<file path="src/rtl/multicycle_pkg.sv">
// Shared encodings for the multi-cycle MIPS-subset controller: FSM states,
// opcodes, datapath select codes and the bundled control-strobe struct.
package multicycle_pkg;

    typedef enum logic [3:0] {
        S_FETCH     = 4'd0,
        S_DECODE    = 4'd1,
        S_MEM_ADDR  = 4'd2,
        S_MEM_READ  = 4'd3,
        S_MEM_WB    = 4'd4,
        S_MEM_WRITE = 4'd5,
        S_EXECUTE   = 4'd6,
        S_ALU_WB    = 4'd7,
        S_BRANCH    = 4'd8,
        S_JUMP      = 4'd9,
        S_ADDI_EXEC = 4'd10,
        S_ADDI_WB   = 4'd11
    } state_t;

    localparam logic [5:0] OP_RTYPE = 6'b000000;
    localparam logic [5:0] OP_LW    = 6'b100011;
    localparam logic [5:0] OP_SW    = 6'b101011;
    localparam logic [5:0] OP_ADDI  = 6'b001000;
    localparam logic [5:0] OP_BEQ   = 6'b000100;
    localparam logic [5:0] OP_J     = 6'b000010;

    localparam logic [1:0] ALU_OP_ADD   = 2'b00;
    localparam logic [1:0] ALU_OP_SUB   = 2'b01;
    localparam logic [1:0] ALU_OP_FUNCT = 2'b10;

    localparam logic [1:0] ALUSRCB_REG     = 2'b00;
    localparam logic [1:0] ALUSRCB_FOUR    = 2'b01;
    localparam logic [1:0] ALUSRCB_IMM     = 2'b10;
    localparam logic [1:0] ALUSRCB_IMM_SH2 = 2'b11;

    localparam logic [1:0] PCSRC_ALU    = 2'b00;
    localparam logic [1:0] PCSRC_ALUOUT = 2'b01;
    localparam logic [1:0] PCSRC_JUMP   = 2'b10;

    typedef struct packed {
        logic       pc_write;
        logic       pc_write_cond;
        logic       ir_write;
        logic       iord;
        logic       mem_read;
        logic       mem_write;
        logic       mem_to_reg;
        logic       reg_dst;
        logic       reg_write;
        logic       alu_src_a;
        logic [1:0] alu_src_b;
        logic [1:0] alu_op;
        logic [1:0] pc_source;
    } ctrl_t;

endpackage

</file>
<file path="src/rtl/mcu_wait_timer.sv">
// Counts consecutive not-ready cycles of a memory wait state and flags when
// the configured timeout is reached (MEM_TIMEOUT = 0 never expires).
module mcu_wait_timer #(
    parameter int TMR_W       = 8,
    parameter int MEM_TIMEOUT = 255
) (
    input  logic clk,
    input  logic reset,
    input  logic clear,
    input  logic tick,
    output logic expired
);

    logic [TMR_W-1:0] cnt;

    // Saturate so a disabled timeout cannot wrap back through small values.
    always_ff @(posedge clk) begin
        if (reset || clear)
            cnt <= '0;
        else if (tick && (cnt != '1))
            cnt <= cnt + 1'b1;
    end

    assign expired = (MEM_TIMEOUT != 0) && (cnt == TMR_W'(MEM_TIMEOUT));

endmodule

</file>
<file path="src/rtl/multicycle_controller.sv">
// Multi-cycle control FSM for the MIPS-subset datapath with memory handshake,
// bus timeout, halt and illegal-opcode flag. MULTICYCLE_PERF_CNT_EN adds perf counters.
module multicycle_controller
    import multicycle_pkg::*;
#(
    parameter int MEM_TIMEOUT = 255,
    parameter int TMR_W       = 8
) (
    input  logic       clk,
    input  logic       reset,
    input  logic [5:0] opcode,
    input  logic       zero,
    input  logic       mem_ready,
    input  logic       halt,
    output logic       pc_write,
    output logic       pc_write_cond,
    output logic       ir_write,
    output logic       iord,
    output logic       mem_read,
    output logic       mem_write,
    output logic       mem_to_reg,
    output logic       reg_dst,
    output logic       reg_write,
    output logic       alu_src_a,
    output logic [1:0] alu_src_b,
    output logic [1:0] alu_op,
    output logic [1:0] pc_source,
    output logic [3:0] state,
    output logic       halted,
    output logic       illegal_op,
    output logic       bus_err
`ifdef MULTICYCLE_PERF_CNT_EN
   ,output logic [31:0] cycle_count,
    output logic [31:0] instr_retired
`endif
);

    state_t st, nxt, dec;
    ctrl_t  c;
    logic   in_wait;
    logic   tmr_clear, tmr_tick, tmr_expired;

    // The branch decision is made in the datapath; zero only passes by here.
    logic unused_zero;
    assign unused_zero = zero;

    always_ff @(posedge clk) begin
        if (reset)
            st <= S_FETCH;
        else
            st <= nxt;
    end

    always_comb begin
        c          = '0;
        nxt        = st;
        in_wait    = 1'b0;
        halted     = 1'b0;
        illegal_op = 1'b0;
        bus_err    = 1'b0;
        // Selects show the FETCH decode while reset is held.
        dec        = reset ? S_FETCH : st;

        case (dec)
            S_FETCH: begin
                c.mem_read  = ~halt;
                c.alu_src_b = ALUSRCB_FOUR;
                c.alu_op    = ALU_OP_ADD;
                c.pc_source = PCSRC_ALU;
                if (halt) begin
                    halted = 1'b1;
                end else begin
                    in_wait = 1'b1;
                    if (mem_ready) begin
                        c.ir_write = 1'b1;
                        c.pc_write = 1'b1;
                        nxt        = S_DECODE;
                    end else if (tmr_expired) begin
                        bus_err = 1'b1;
                        nxt     = S_FETCH;
                    end
                end
            end
            S_DECODE: begin
                c.alu_src_b = ALUSRCB_IMM_SH2;
                c.alu_op    = ALU_OP_ADD;
                case (opcode)
                    OP_LW, OP_SW: nxt = S_MEM_ADDR;
                    OP_RTYPE:     nxt = S_EXECUTE;
                    OP_ADDI:      nxt = S_ADDI_EXEC;
                    OP_BEQ:       nxt = S_BRANCH;
                    OP_J:         nxt = S_JUMP;
                    default: begin
                        illegal_op = 1'b1;
                        nxt        = S_FETCH;
                    end
                endcase
            end
            S_MEM_ADDR: begin
                c.alu_src_a = 1'b1;
                c.alu_src_b = ALUSRCB_IMM;
                nxt = (opcode == OP_LW) ? S_MEM_READ : S_MEM_WRITE;
            end
            S_MEM_READ: begin
                c.mem_read = 1'b1;
                c.iord     = 1'b1;
                in_wait    = 1'b1;
                if (mem_ready) begin
                    nxt = S_MEM_WB;
                end else if (tmr_expired) begin
                    bus_err = 1'b1;
                    nxt     = S_FETCH;
                end
            end
            S_MEM_WB: begin
                c.reg_write  = 1'b1;
                c.mem_to_reg = 1'b1;
                nxt          = S_FETCH;
            end
            S_MEM_WRITE: begin
                c.mem_write = 1'b1;
                c.iord      = 1'b1;
                in_wait     = 1'b1;
                if (mem_ready) begin
                    nxt = S_FETCH;
                end else if (tmr_expired) begin
                    bus_err = 1'b1;
                    nxt     = S_FETCH;
                end
            end
            S_EXECUTE: begin
                c.alu_src_a = 1'b1;
                c.alu_src_b = ALUSRCB_REG;
                c.alu_op    = ALU_OP_FUNCT;
                nxt         = S_ALU_WB;
            end
            S_ALU_WB: begin
                c.reg_write = 1'b1;
                c.reg_dst   = 1'b1;
                nxt         = S_FETCH;
            end
            S_ADDI_EXEC: begin
                c.alu_src_a = 1'b1;
                c.alu_src_b = ALUSRCB_IMM;
                nxt         = S_ADDI_WB;
            end
            S_ADDI_WB: begin
                c.reg_write = 1'b1;
                nxt         = S_FETCH;
            end
            S_BRANCH: begin
                c.alu_src_a     = 1'b1;
                c.alu_src_b     = ALUSRCB_REG;
                c.alu_op        = ALU_OP_SUB;
                c.pc_write_cond = 1'b1;
                c.pc_source     = PCSRC_ALUOUT;
                nxt             = S_FETCH;
            end
            S_JUMP: begin
                c.pc_write  = 1'b1;
                c.pc_source = PCSRC_JUMP;
                nxt         = S_FETCH;
            end
            default: nxt = S_FETCH;
        endcase

        if (reset) begin
            c.pc_write      = 1'b0;
            c.pc_write_cond = 1'b0;
            c.ir_write      = 1'b0;
            c.mem_read      = 1'b0;
            c.mem_write     = 1'b0;
            c.reg_write     = 1'b0;
            halted          = 1'b0;
            illegal_op      = 1'b0;
            bus_err         = 1'b0;
        end
    end

    // A timeout in FETCH or a halted FETCH keeps the state, so clear explicitly.
    assign tmr_clear = (nxt != st) | bus_err | halted;
    assign tmr_tick  = in_wait & ~mem_ready;

    mcu_wait_timer #(
        .TMR_W      (TMR_W),
        .MEM_TIMEOUT(MEM_TIMEOUT)
    ) u_wait_timer (
        .clk    (clk),
        .reset  (reset),
        .clear  (tmr_clear),
        .tick   (tmr_tick),
        .expired(tmr_expired)
    );

    assign pc_write      = c.pc_write;
    assign pc_write_cond = c.pc_write_cond;
    assign ir_write      = c.ir_write;
    assign iord          = c.iord;
    assign mem_read      = c.mem_read;
    assign mem_write     = c.mem_write;
    assign mem_to_reg    = c.mem_to_reg;
    assign reg_dst       = c.reg_dst;
    assign reg_write     = c.reg_write;
    assign alu_src_a     = c.alu_src_a;
    assign alu_src_b     = c.alu_src_b;
    assign alu_op        = c.alu_op;
    assign pc_source     = c.pc_source;
    assign state         = st;

`ifdef MULTICYCLE_PERF_CNT_EN
    logic retire;
    assign retire = ~reset & ((st == S_MEM_WB) | (st == S_ALU_WB) | (st == S_ADDI_WB) |
                              (st == S_BRANCH) | (st == S_JUMP) |
                              ((st == S_MEM_WRITE) & mem_ready));

    always_ff @(posedge clk) begin
        if (reset) begin
            cycle_count   <= '0;
            instr_retired <= '0;
        end else begin
            if (!halted)
                cycle_count <= cycle_count + 32'd1;
            if (retire)
                instr_retired <= instr_retired + 32'd1;
        end
    end
`endif

endmodule

</file>
<file path="config.mk">
export PLATFORM = asap7
export DESIGN_NAME = multicycle_controller
export DESIGN_NICKNAME = d
export VERILOG_FILES = /design/src/rtl/multicycle_pkg.sv /design/src/rtl/mcu_wait_timer.sv /design/src/rtl/multicycle_controller.sv
export SDC_FILE = /design/constraint.sdc
export NUM_CORES = 1
export LEC_CHECK = 0
export BUFFER_PORTS_ARGS = -buffer_cell BUFx2_ASAP7_75t_R
export CORE_MARGIN = 3
export CORE_UTILIZATION = 50
export CORNER = TC
export DETAILED_ROUTE_END_ITERATION = 12
export GPL_TIMING_DRIVEN = 0
export PLACE_DENSITY = 0.76
export SYNTH_ARGS = -nofsm -noshare
export SYNTH_HDL_FRONTEND = slang
export SYNTH_SLANG_ARGS = --single-unit
</file>
<file path="constraint.sdc">
# times in ps, capacitances in fF
create_clock -name clk -period 325 [get_ports clk]
set_input_delay 32.5 -clock clk [delete_from_list [all_inputs] [get_ports clk]]
set_output_delay 32.5 -clock clk [all_outputs]
set_load 0.5 [all_outputs]
</file>
==> impl_metrics.ini, run 1 <==
[finish]
seq_area_um2 = 3.51
multiInputGateArea_um2 = 12.6
diodes = 0
fin_cells = 238
fillCellCount = 211
drive_gt1_share_pct = 41.8
area_growth_pct = 24.8
fin_util_pct = 66.5
final_net_count = 209

[timing]
fin_ws_ps = 10.8
fin_crit_ps = 314
tightest_slew_ps = 60.3
rsz0062_at_grt = false
finalCritPeriodShare_pct = 96.7
skew_ps = 2.51
drv_slew = 0
setup_viol = 0
fmaxAchievable_ghz = 3.18
max_slew_margin_pct = 81.2
whs_ps = 43.7
final-hold-violation-count = 0

[placement]
place.gp.congestion = 0.511
dp_cells = 229
io_buffers = 32
dp_slack_ps = -9.97
dp_hpwl_um = 392

[pwr]
power_density_mw_per_mm2 = 4160
p_leak_uw = 0.0226
ir_drop_mv = 1.55
total_power_uw = 93.1

[logic_synthesis]
yosysSeqAreaShare_pct = 19.5
ys_top_cells_by_area = DFFHQNx1 20%, OR4x1 9.1%, AND4x1 6.3%
syn-instance-count = 155
syn_area_um2 = 17.9
yosys_warnings = 1
avgSynthCellArea_um2 = 0.116
synth_top_cell_by_area = DFFHQNx1
yosys_most_used_dff = DFFHQNx1
synth-seq-cells = 12
synth_top_area_share_pct = 19.5
async_reset_ff_share_pct = 0
ys_types = 34
synth_nets = 166

[floorplan]
io_pins = 34
die_h_um = 12.0
die_area_um2 = 144
coreArea_um2 = 33.7
die_w_um = 12.0
rows = 21
initial_core_util_pct = 53.2

[routing]
routedWlPerCell_um = 2.05
drt_iter0_markers = 76
drc_errors = 0
routed_wl_um = 487
via_count = 1684
firstDrtPassIters = 4
viasPerCell = 7.08
antenna_left = 0

[grt]
first_global_vias = 1563
grt_pass1_wl_um = 774
grt_max_degree = 11
grt_usage_pct = 3.99
grt_remaining_overflow = 0

[cts]
clockBufferDepth = 2
cts_sinks = 12
h-tree-depth = 1
cts_hold_buf = 0
numCtsBuffers = 3
path_clk_slew_ps = 20
clk_latency_ps = 40
cts_root_buf = BUFx2
cts_tree = built

[run_status]
status = complete, no violations

[critical_path]
crit_type = reg2out
r2r_start = state[2]$_SDFF_PP0_
worst_setup_path_end_kind = output pin
crit_path_start = state[2]$_SDFF_PP0_
critPathMaxFanout = 10
crit_path_start_kind = flop
worstPathArrival_ps = 282
worstPathRequired_ps = 293

[hold_path]
holdCritPathClass = in2reg
min_from = opcode[5]

[flow_run]
drv_cap = 0
[synthesized netlist by cell type (3+ instances only)]
cell,count
AND2x2,4
AND3x1,7
AND4x1,11
AND5x1,3
AO21x1,6
AOI21x1,6
BUFx2,4
DFFHQNx1,12
INVx1,13
NAND2x1,7
NOR2x1,9
OA21x2,7
OAI21x1,5
OR2x2,5
OR3x1,6
OR4x1,16
OR5x1,8
XOR2x2,6
[critical path, stage by stage (launching register included)]
cell	delay, ps
DFFHQNx1	56
BUFx6f	24
BUFx12f	20
AND2x4	20
AO32x1	26
AOI22x1	23
OR4x1	43
INVx1	9
BUFx2	17
[stage by stage]
step	cell area (um^2)	TNS (ps)
3_3_place_gp	21.5	-15.0
5_1_grt	22.4	0
2_1_floorplan	17.9	0
6_report	22.4	0
3_5_place_dp	21.5	-23.6
4_1_cts	22.0	0
[placed cells by master (no fill, tap or decap), types with 2 or more instances in the layout]
cell type  count
AOI21x1        6
AND4x1        11
BUFx2         38
OR2x2          5
OR5x1          8
DFFHQNx1      11
AO21x1         6
INVx1         13
AND5x1         3
BUFx6f         4
OA21x2         7
OR3x1          6
NAND2x1        7
OAI21x1        5
BUFx3          7
AOI211x1       2
AND3x1         7
OR4x1         16
INVx2          2
AND2x2         4
NOR2x1         9
XOR2x2         6
[power breakdown]
part / internal (uW) / leakage (uW) / total, uW / switching [uW]
clock: 9.53 / 0.000205 / 22.5 / 13.0
sequential: 44.1 / 0.00268 / 44.4 / 0.276
combinational: 11.8 / 0.0197 / 26.2 / 14.3
[layer usage]
layer | vias up | GRT usage [%] | routed length (um)
M5 | 0 | 1.15 | 18
M2 | 869 | 7.51 | 150
M3 | 125 | 8.41 | 247
M7 | - | 0 | 0
M1 | 663 | - | -
M6 | 0 | 0 | 0
M4 | 27 | 2.19 | 70
[area by class of cell]
class,instances,share of cell area (%)
inverter,16,3.39
sequential,12,15.7
clock buffer,3,0.977
timing repair buffer,38,13.3
tap,42,5.47
buffer,10,5.08
multi-input combinational,117,56.1
[worst paths after layout]
path | end | slack, ps | cells after the start
max | bus_err | 11 | 8
min | state[3]$_SDFF_PP0_ | 44 | 4
min reg2reg | u_wait_timer.cnt[7]$_SDFFE_PP0P_ | 67 | 2
max reg2reg | u_wait_timer.cnt[3]$_SDFFE_PP0P_ | 11 | 8
[state kept, by name (all words and copies together), names as in the netlist]
name / count
state: 4
u_wait_timer.cnt: 8
[repair_timing]
item,4_1_cts,5_1_grt
setup endpoints to repair,3,3
resized for setup,1,1
setup buffers,2,4
pin swaps,1,2
[kinds of logic (layout without fill, tap and decap cells)]
| kind of cell | after synthesis | after routing | synth area share [%] |
|---|---|---|---|
| flops | 12 | 12 | 19.5 |
| simple gates | 78 | 78 | 42.5 |
| compound gates | 31 | 31 | 20.2 |
| buf+inv | 26 | 67 | 10.5 |
| xor+xnor | 8 | 8 | 7.24 |
No activity file was read; power rests on OpenSTA's default activity.
==> run 2, diff against run 1 <==
Settings changed: ABC_AREA set to 1, CORE_ASPECT_RATIO set to 0.6, PLACE_DENSITY 0.76 to 0.75.
==> impl_metrics.ini, run 2 <==
[run_status]
status = complete, no violations

[grt]
grt_usage_pct = 3.59
grt_remaining_overflow = 0
grt_pass1_wl_um = 717
first_global_vias = 1462
grt_max_degree = 11

[critical_path]
cp_slowest_cell = DFFHQNx2
rr_worst_depth = 11
worstPathCellList = AOI21x1 -> BUFx6f -> INVx3 -> NAND2x2 -> INVx1 -> AOI21x1 -> AND3x1 -> NAND3x1 -> OAI21x1 -> BUFx4f -> NOR3x1
crit_path_start = state[3]$_SDFF_PP0_
rrSetupSlack_ps = 8
reg2reg_to = u_wait_timer.cnt[7]$_SDFFE_PP0P_
worstPathRequired_ps = 359
worst_path_most_repeated_cell = AOI21x1
worst_setup_path_end_kind = flop
endpoint = u_wait_timer.cnt[7]$_SDFFE_PP0P_
critPathMaxFanout = 8
r2r_start = state[3]$_SDFF_PP0_
cpPeakStageDelay_ps = 76
worstPathArrival_ps = 351
crit_type = reg2reg
cp_top_family = simple AND/OR/NAND/NOR gates
crit_buf_inv = 4
crit_path_start_kind = flop
worst-path-stages = 11

[floorplan]
die_h_um = 10.9
die_w_um = 14.1
io_pins = 34
rows = 17
initial_core_util_pct = 53.3
die_area_um2 = 154
coreArea_um2 = 37.2

[cts]
clk_latency_ps = 41
path_clk_slew_ps = 22
numCtsBuffers = 3
cts_sinks = 12
clockBufferDepth = 2
h-tree-depth = 1
cts_hold_buf = 0
cts_tree = built
cts_root_buf = BUFx2

[logic_synthesis]
synth-xor-area-share_pct = 5.74
ys_top_cells_by_count = 26 x NOR2x1, 19 x NAND2x1, 18 x INVx1, 13 x AOI21x1
synthAdderAreaFrac_pct = 0
ys_types = 29
syn-instance-count = 167
yosysSeqAreaShare_pct = 17.6
synth_most_common_cell = NOR2x1
yosys_most_used_dff = DFFHQNx1
avgSynthCellArea_um2 = 0.119
ys_top_cells_by_area = DFFHQNx1 18%, NOR2x1 11%, NOR3x1 9.7%
async_reset_ff_share_pct = 0
synth-seq-cells = 12
synth_top_cell_by_area = DFFHQNx1
yosys_warnings = 1
synth-compound-area-share_pct = 17.5
synth_top_area_share_pct = 17.6
synth_nets = 178
synthSimpleGateAreaFrac_pct = 48.6
synth_comb_area_leader = simple AND/OR/NAND/NOR gates
syn_area_um2 = 19.8

[timing]
fin_ws_ps = 8.13
final-hold-violation-count = 0
rsz0062_at_grt = true
max_slew_margin_pct = 78.0
tightest_slew_ps = 70.5
fin_crit_ps = 317
tns_ps = 0
skew_ps = 2.65
drv_slew = 0
fmaxAchievable_ghz = 3.16
setup_viol = 0
finalCritPeriodShare_pct = 97.5

[routing]
routed_wl_um = 458
antenna_left = 0
firstDrtPassIters = 2
viasPerCell = 6.09
routedWlPerCell_um = 1.88
drc_errors = 0
drt_iter0_markers = 29
via_count = 1487

[pwr]
ir_drop_mv = 1.94
power_density_mw_per_mm2 = 3880
p_leak_uw = 0.0241

[finish]
area_growth_pct = 22.1
drive_gt1_share_pct = 41.0
top_register = u_wait_timer.cnt
layout_commonest_cell = BUFx2
final_cell_mix = 37 x BUFx2, 26 x NOR2x1, 18 x INVx1, 18 x NAND2x1, 13 x AOI21x1
largest_reg_flops = 8
diodes = 0
final_net_count = 223

[placement]
io_buffers = 32
place.gp.congestion = 0.540
dp_hpwl_um = 396
dp_slack_ps = -5.02

[hold_path]
hold_depth = 3
holdCritPathClass = in2reg

[flow_run]
drv_cap = 0
==> run 2: cell count changes after synthesis, moves of 7 or more <==
| cell | delta |
|---|---|
| AND4x1 | -10 |
| AOI21x1 | +7 |
| NAND2x1 | +12 |
| NAND2x2 | +7 |
| NOR2x1 | +17 |
| NOR3x1 | +12 |
| OR4x1 | -16 |
| OR5x1 | -8 |
==> run 2: timing repair <==
action	CTS	global route
pin swaps	2	2
resized for setup	0	2
hold endpoints to repair	0	0
endpoints found under the setup margin	7	8
setup buffers	4	4
==> run 2: per-stage QoR <==
stage               area, um^2  power, uW  utilization (%)  std cells  hold WS (ps)
detailed placement        23.2       71.8             62.3        233          78.8
CTS                       23.8       94.4             64.0        240          33.0
floorplan                 19.8       65.2                -        167          52.1
finish                    24.2       94.0             65.1        244          34.1
global placement          23.2       71.5             62.3        233          75.9
global route              24.2       96.6             65.1        244          35.6
==> run 2: final cells by class <==
class	instances	area (um^2)
multi-input cells	124	14.3
fillers	180	13.0
flip-flops and latches	12	3.51
repair buffers	40	3.09
inverters	24	1.21
well taps	34	0.991
plain buffers	7	0.875
clock buffers	3	0.219
==> run 2: how the worst min path moves through the flow <==
stage / from / to / slack (ps)
6_report: reset / state[1]$_SDFF_PP0_ / 34
5_1_grt: reset / state[1]$_SDFF_PP0_ / 36
4_1_cts: reset / state[1]$_SDFF_PP0_ / 33
3_5_place_dp: u_wait_timer.cnt[7]$_SDFFE_PP0P_ / u_wait_timer.cnt[7]$_SDFFE_PP0P_ / 79
3_3_place_gp: u_wait_timer.cnt[7]$_SDFFE_PP0P_ / u_wait_timer.cnt[7]$_SDFFE_PP0P_ / 76
2_1_floorplan: reset / state[1]$_SDFF_PP0_ / 52
==> run 2: cell families after synthesis <==
logic type	Yosys count
buffers and inverters	31
DFF	12
AOI/OAI and AO/OA	31
xor gates and xnor gates	7
and+or+nand+nor	86
==> run 2: worst min-delay path, cell delays in order <==
cell	delay, ps
BUFx2	19
BUFx6f	24
AOI211x1	12
==> run 2: power by group <==
group | switching [uW] | total, uW | internal (uW)
Combinational | 16.0 | 26.3 | 10.3
Clock | 13.8 | 23.4 | 9.55
Sequential | 0.230 | 44.3 | 44.1
==> run 2: per-layer routing <==
| layer | GRT usage [%] | routed length [um] | up-vias |
|---|---|---|---|
| M1 | - | - | 610 |
| M2 | 7.64 | 170 | 764 |
| M3 | 6.84 | 214 | 88 |
| M4 | 1.76 | 50 | 25 |
| M5 | 1.22 | 23 | 0 |
| M6 | 0 | 0 | 0 |
| M7 | 0 | 0 | - |
==> run 3, diff against run 2 <==
Settings changed: CORE_UTILIZATION 50 to 30, PLACE_DENSITY 0.75 to not set.
==> impl_metrics.ini, run 3 (same netlist as run 2, synthesis figures left out) <==
[run_status]
status = complete, no violations

[placement]
dp_slack_ps = -4.67
io_buffers = 32
dp_hpwl_um = 403
place.gp.congestion = 0.527
dp_cells = 243

[floorplan]
die_h_um = 12.3
coreArea_um2 = 61.9
io_pins = 34
rows = 22
die_w_um = 16.5
die_area_um2 = 203
initial_core_util_pct = 32.0

[cts]
cts_tree = built
h-tree-depth = 1
clockBufferDepth = 2
cts_root_buf = BUFx2
path_clk_slew_ps = 26
cts_hold_buf = 0
clk_latency_ps = 42
cts_sinks = 12
numCtsBuffers = 3

[routing]
viasPerCell = 5.60
antenna_left = 0
m3_length_um = 164
routedWlPerCell_um = 1.78
via_count = 1427
drt_iter0_markers = 27
routed_wl_um = 455
firstDrtPassIters = 2
m2_length_um = 214
wl_m4_um = 44
drc_errors = 0

[finish]
area_growth_pct = 24.8
largest_reg_flops = 8
seq_area_um2 = 3.51
final_cell_mix = 37 x BUFx2, 25 x NOR2x1, 18 x NAND2x1, 17 x INVx1, 13 x AOI21x1
top_register = u_wait_timer.cnt
fillCellCount = 326
final_net_count = 223
diodes = 0
multiInputGateArea_um2 = 14.4
drive_gt1_share_pct = 42.2
layout_commonest_cell = BUFx2
fin_cells = 255

[critical_path]
critPathMaxFanout = 6
r2r_start = state[2]$_SDFF_PP0_
worstPathArrival_ps = 354
rr_worst_depth = 9
crit_type = reg2reg
worstPathRequired_ps = 365
crit_path_start_kind = flop
rrSetupSlack_ps = 11
crit_path_start = state[2]$_SDFF_PP0_
endpoint = u_wait_timer.cnt[6]$_SDFFE_PP0P_
worst_setup_path_end_kind = flop
reg2reg_to = u_wait_timer.cnt[6]$_SDFFE_PP0P_

[grt]
first_global_vias = 1275
grt_max_degree = 11
grt_remaining_overflow = 0
grt_pass1_wl_um = 680
grt_usage_pct = 2.69

[timing]
fmaxAchievable_ghz = 3.19
max_slew_margin_pct = 78.0
fin_crit_ps = 314
tightest_slew_ps = 70.4
fin_ws_ps = 11.1
final-hold-violation-count = 0
skew_ps = 3.72
setup_viol = 0
drv_slew = 0
finalCritPeriodShare_pct = 96.6

[pwr]
combPwrFrac_pct = 27.5
p_leak_uw = 0.0243
switching_power_uw = 32.0
ir_drop_mv = 2.06
power_density_mw_per_mm2 = 4170
pwr-share-clk_pct = 29.6
power.internal_uw = 71.1
power_frac_seq_pct = 42.9
swShare_pct = 31.0

[flow_run]
drv_cap = 0

[hold_path]
holdCritPathClass = in2reg
==> run 3: cell count changes in the layout (fill, tap and decap cells not counted), sizes merged <==
cell / previous run / this run
BUF: 50 / 51
==> run 3: routing by layer <==
layer,vias up,track usage [%],share of wire (%)
M7,-,0,0
M5,0,1.39,7.0
M1,612,-,-
M2,743,6.71,47
M4,17,1.39,9.7
M3,55,3.83,36
M6,0,0,0
==> run 3: timing repair <==
item	4_1_cts	5_1_grt
setup endpoints to repair	9	9
setup buffers	1	7
resized for setup	2	2
pin swaps	1	4
==> run 3: final cells by class <==
class | instances | share of cell area, %
repair buffers | 40 | 12.7
multi-input cells | 124 | 58.0
clock buffers | 4 | 1.36
well taps | 44 | 5.19
plain buffers | 7 | 3.54
flip-flops and latches | 12 | 14.2
inverters | 24 | 4.95
==> run 3: metrics by stage <==
step | TNS, ps | power [uW] | cell area (um^2) | hold slack (ps) | utilization (%)
6_report | 0 | 103 | 24.7 | 32.6 | 40.0
5_1_grt | -0.979 | 107 | 24.7 | 31.9 | 40.0
4_1_cts | 0 | 102 | 23.9 | 31.1 | 38.7
3_5_place_dp | -20.0 | 71.8 | 23.4 | 76.1 | 37.9
3_3_place_gp | -23.0 | 71.8 | 23.4 | 75.8 | 37.9
2_1_floorplan | 0 | 65.2 | 19.8 | 52.1 | -
==> run 3: how the worst min path moves through the flow <==
stage                                            end                        startpoint  cells past startpoint  slack (ps)
finish                           state[2]$_SDFF_PP0_                             reset                      3          33
detailed placement  u_wait_timer.cnt[7]$_SDFFE_PP0P_  u_wait_timer.cnt[7]$_SDFFE_PP0P_                      2          76
CTS                              state[2]$_SDFF_PP0_                             reset                      3          31
global placement    u_wait_timer.cnt[7]$_SDFFE_PP0P_  u_wait_timer.cnt[7]$_SDFFE_PP0P_                      2          76
floorplan                        state[1]$_SDFF_PP0_                             reset                      2          52
global route                     state[2]$_SDFF_PP0_                             reset                      3          32
==> run 3: worst max-delay path, cell delays in order (launching register included) <==
cell and delay [ps]:
DFFHQNx1 56, BUFx6f 25, AOI21x1 36, NOR2x2 31
AND2x4 29, OAI21x1 36, NOR2x2 27, NAND2x2 20
XNOR2x1 28, NOR3x2 19
==> run 3: power groups by stage <==
stage / sequential (uW) / combinational [uW] / clock [uW]
final: 44.2 / 28.4 / 30.6
after global routing: 44.2 / 29.9 / 32.7
after CTS: 44.2 / 26.2 / 31.3
after detailed placement: 46.2 / 25.6 / 0
after global placement: 46.2 / 25.6 / 0
after floorplan: 46.2 / 19.0 / 0
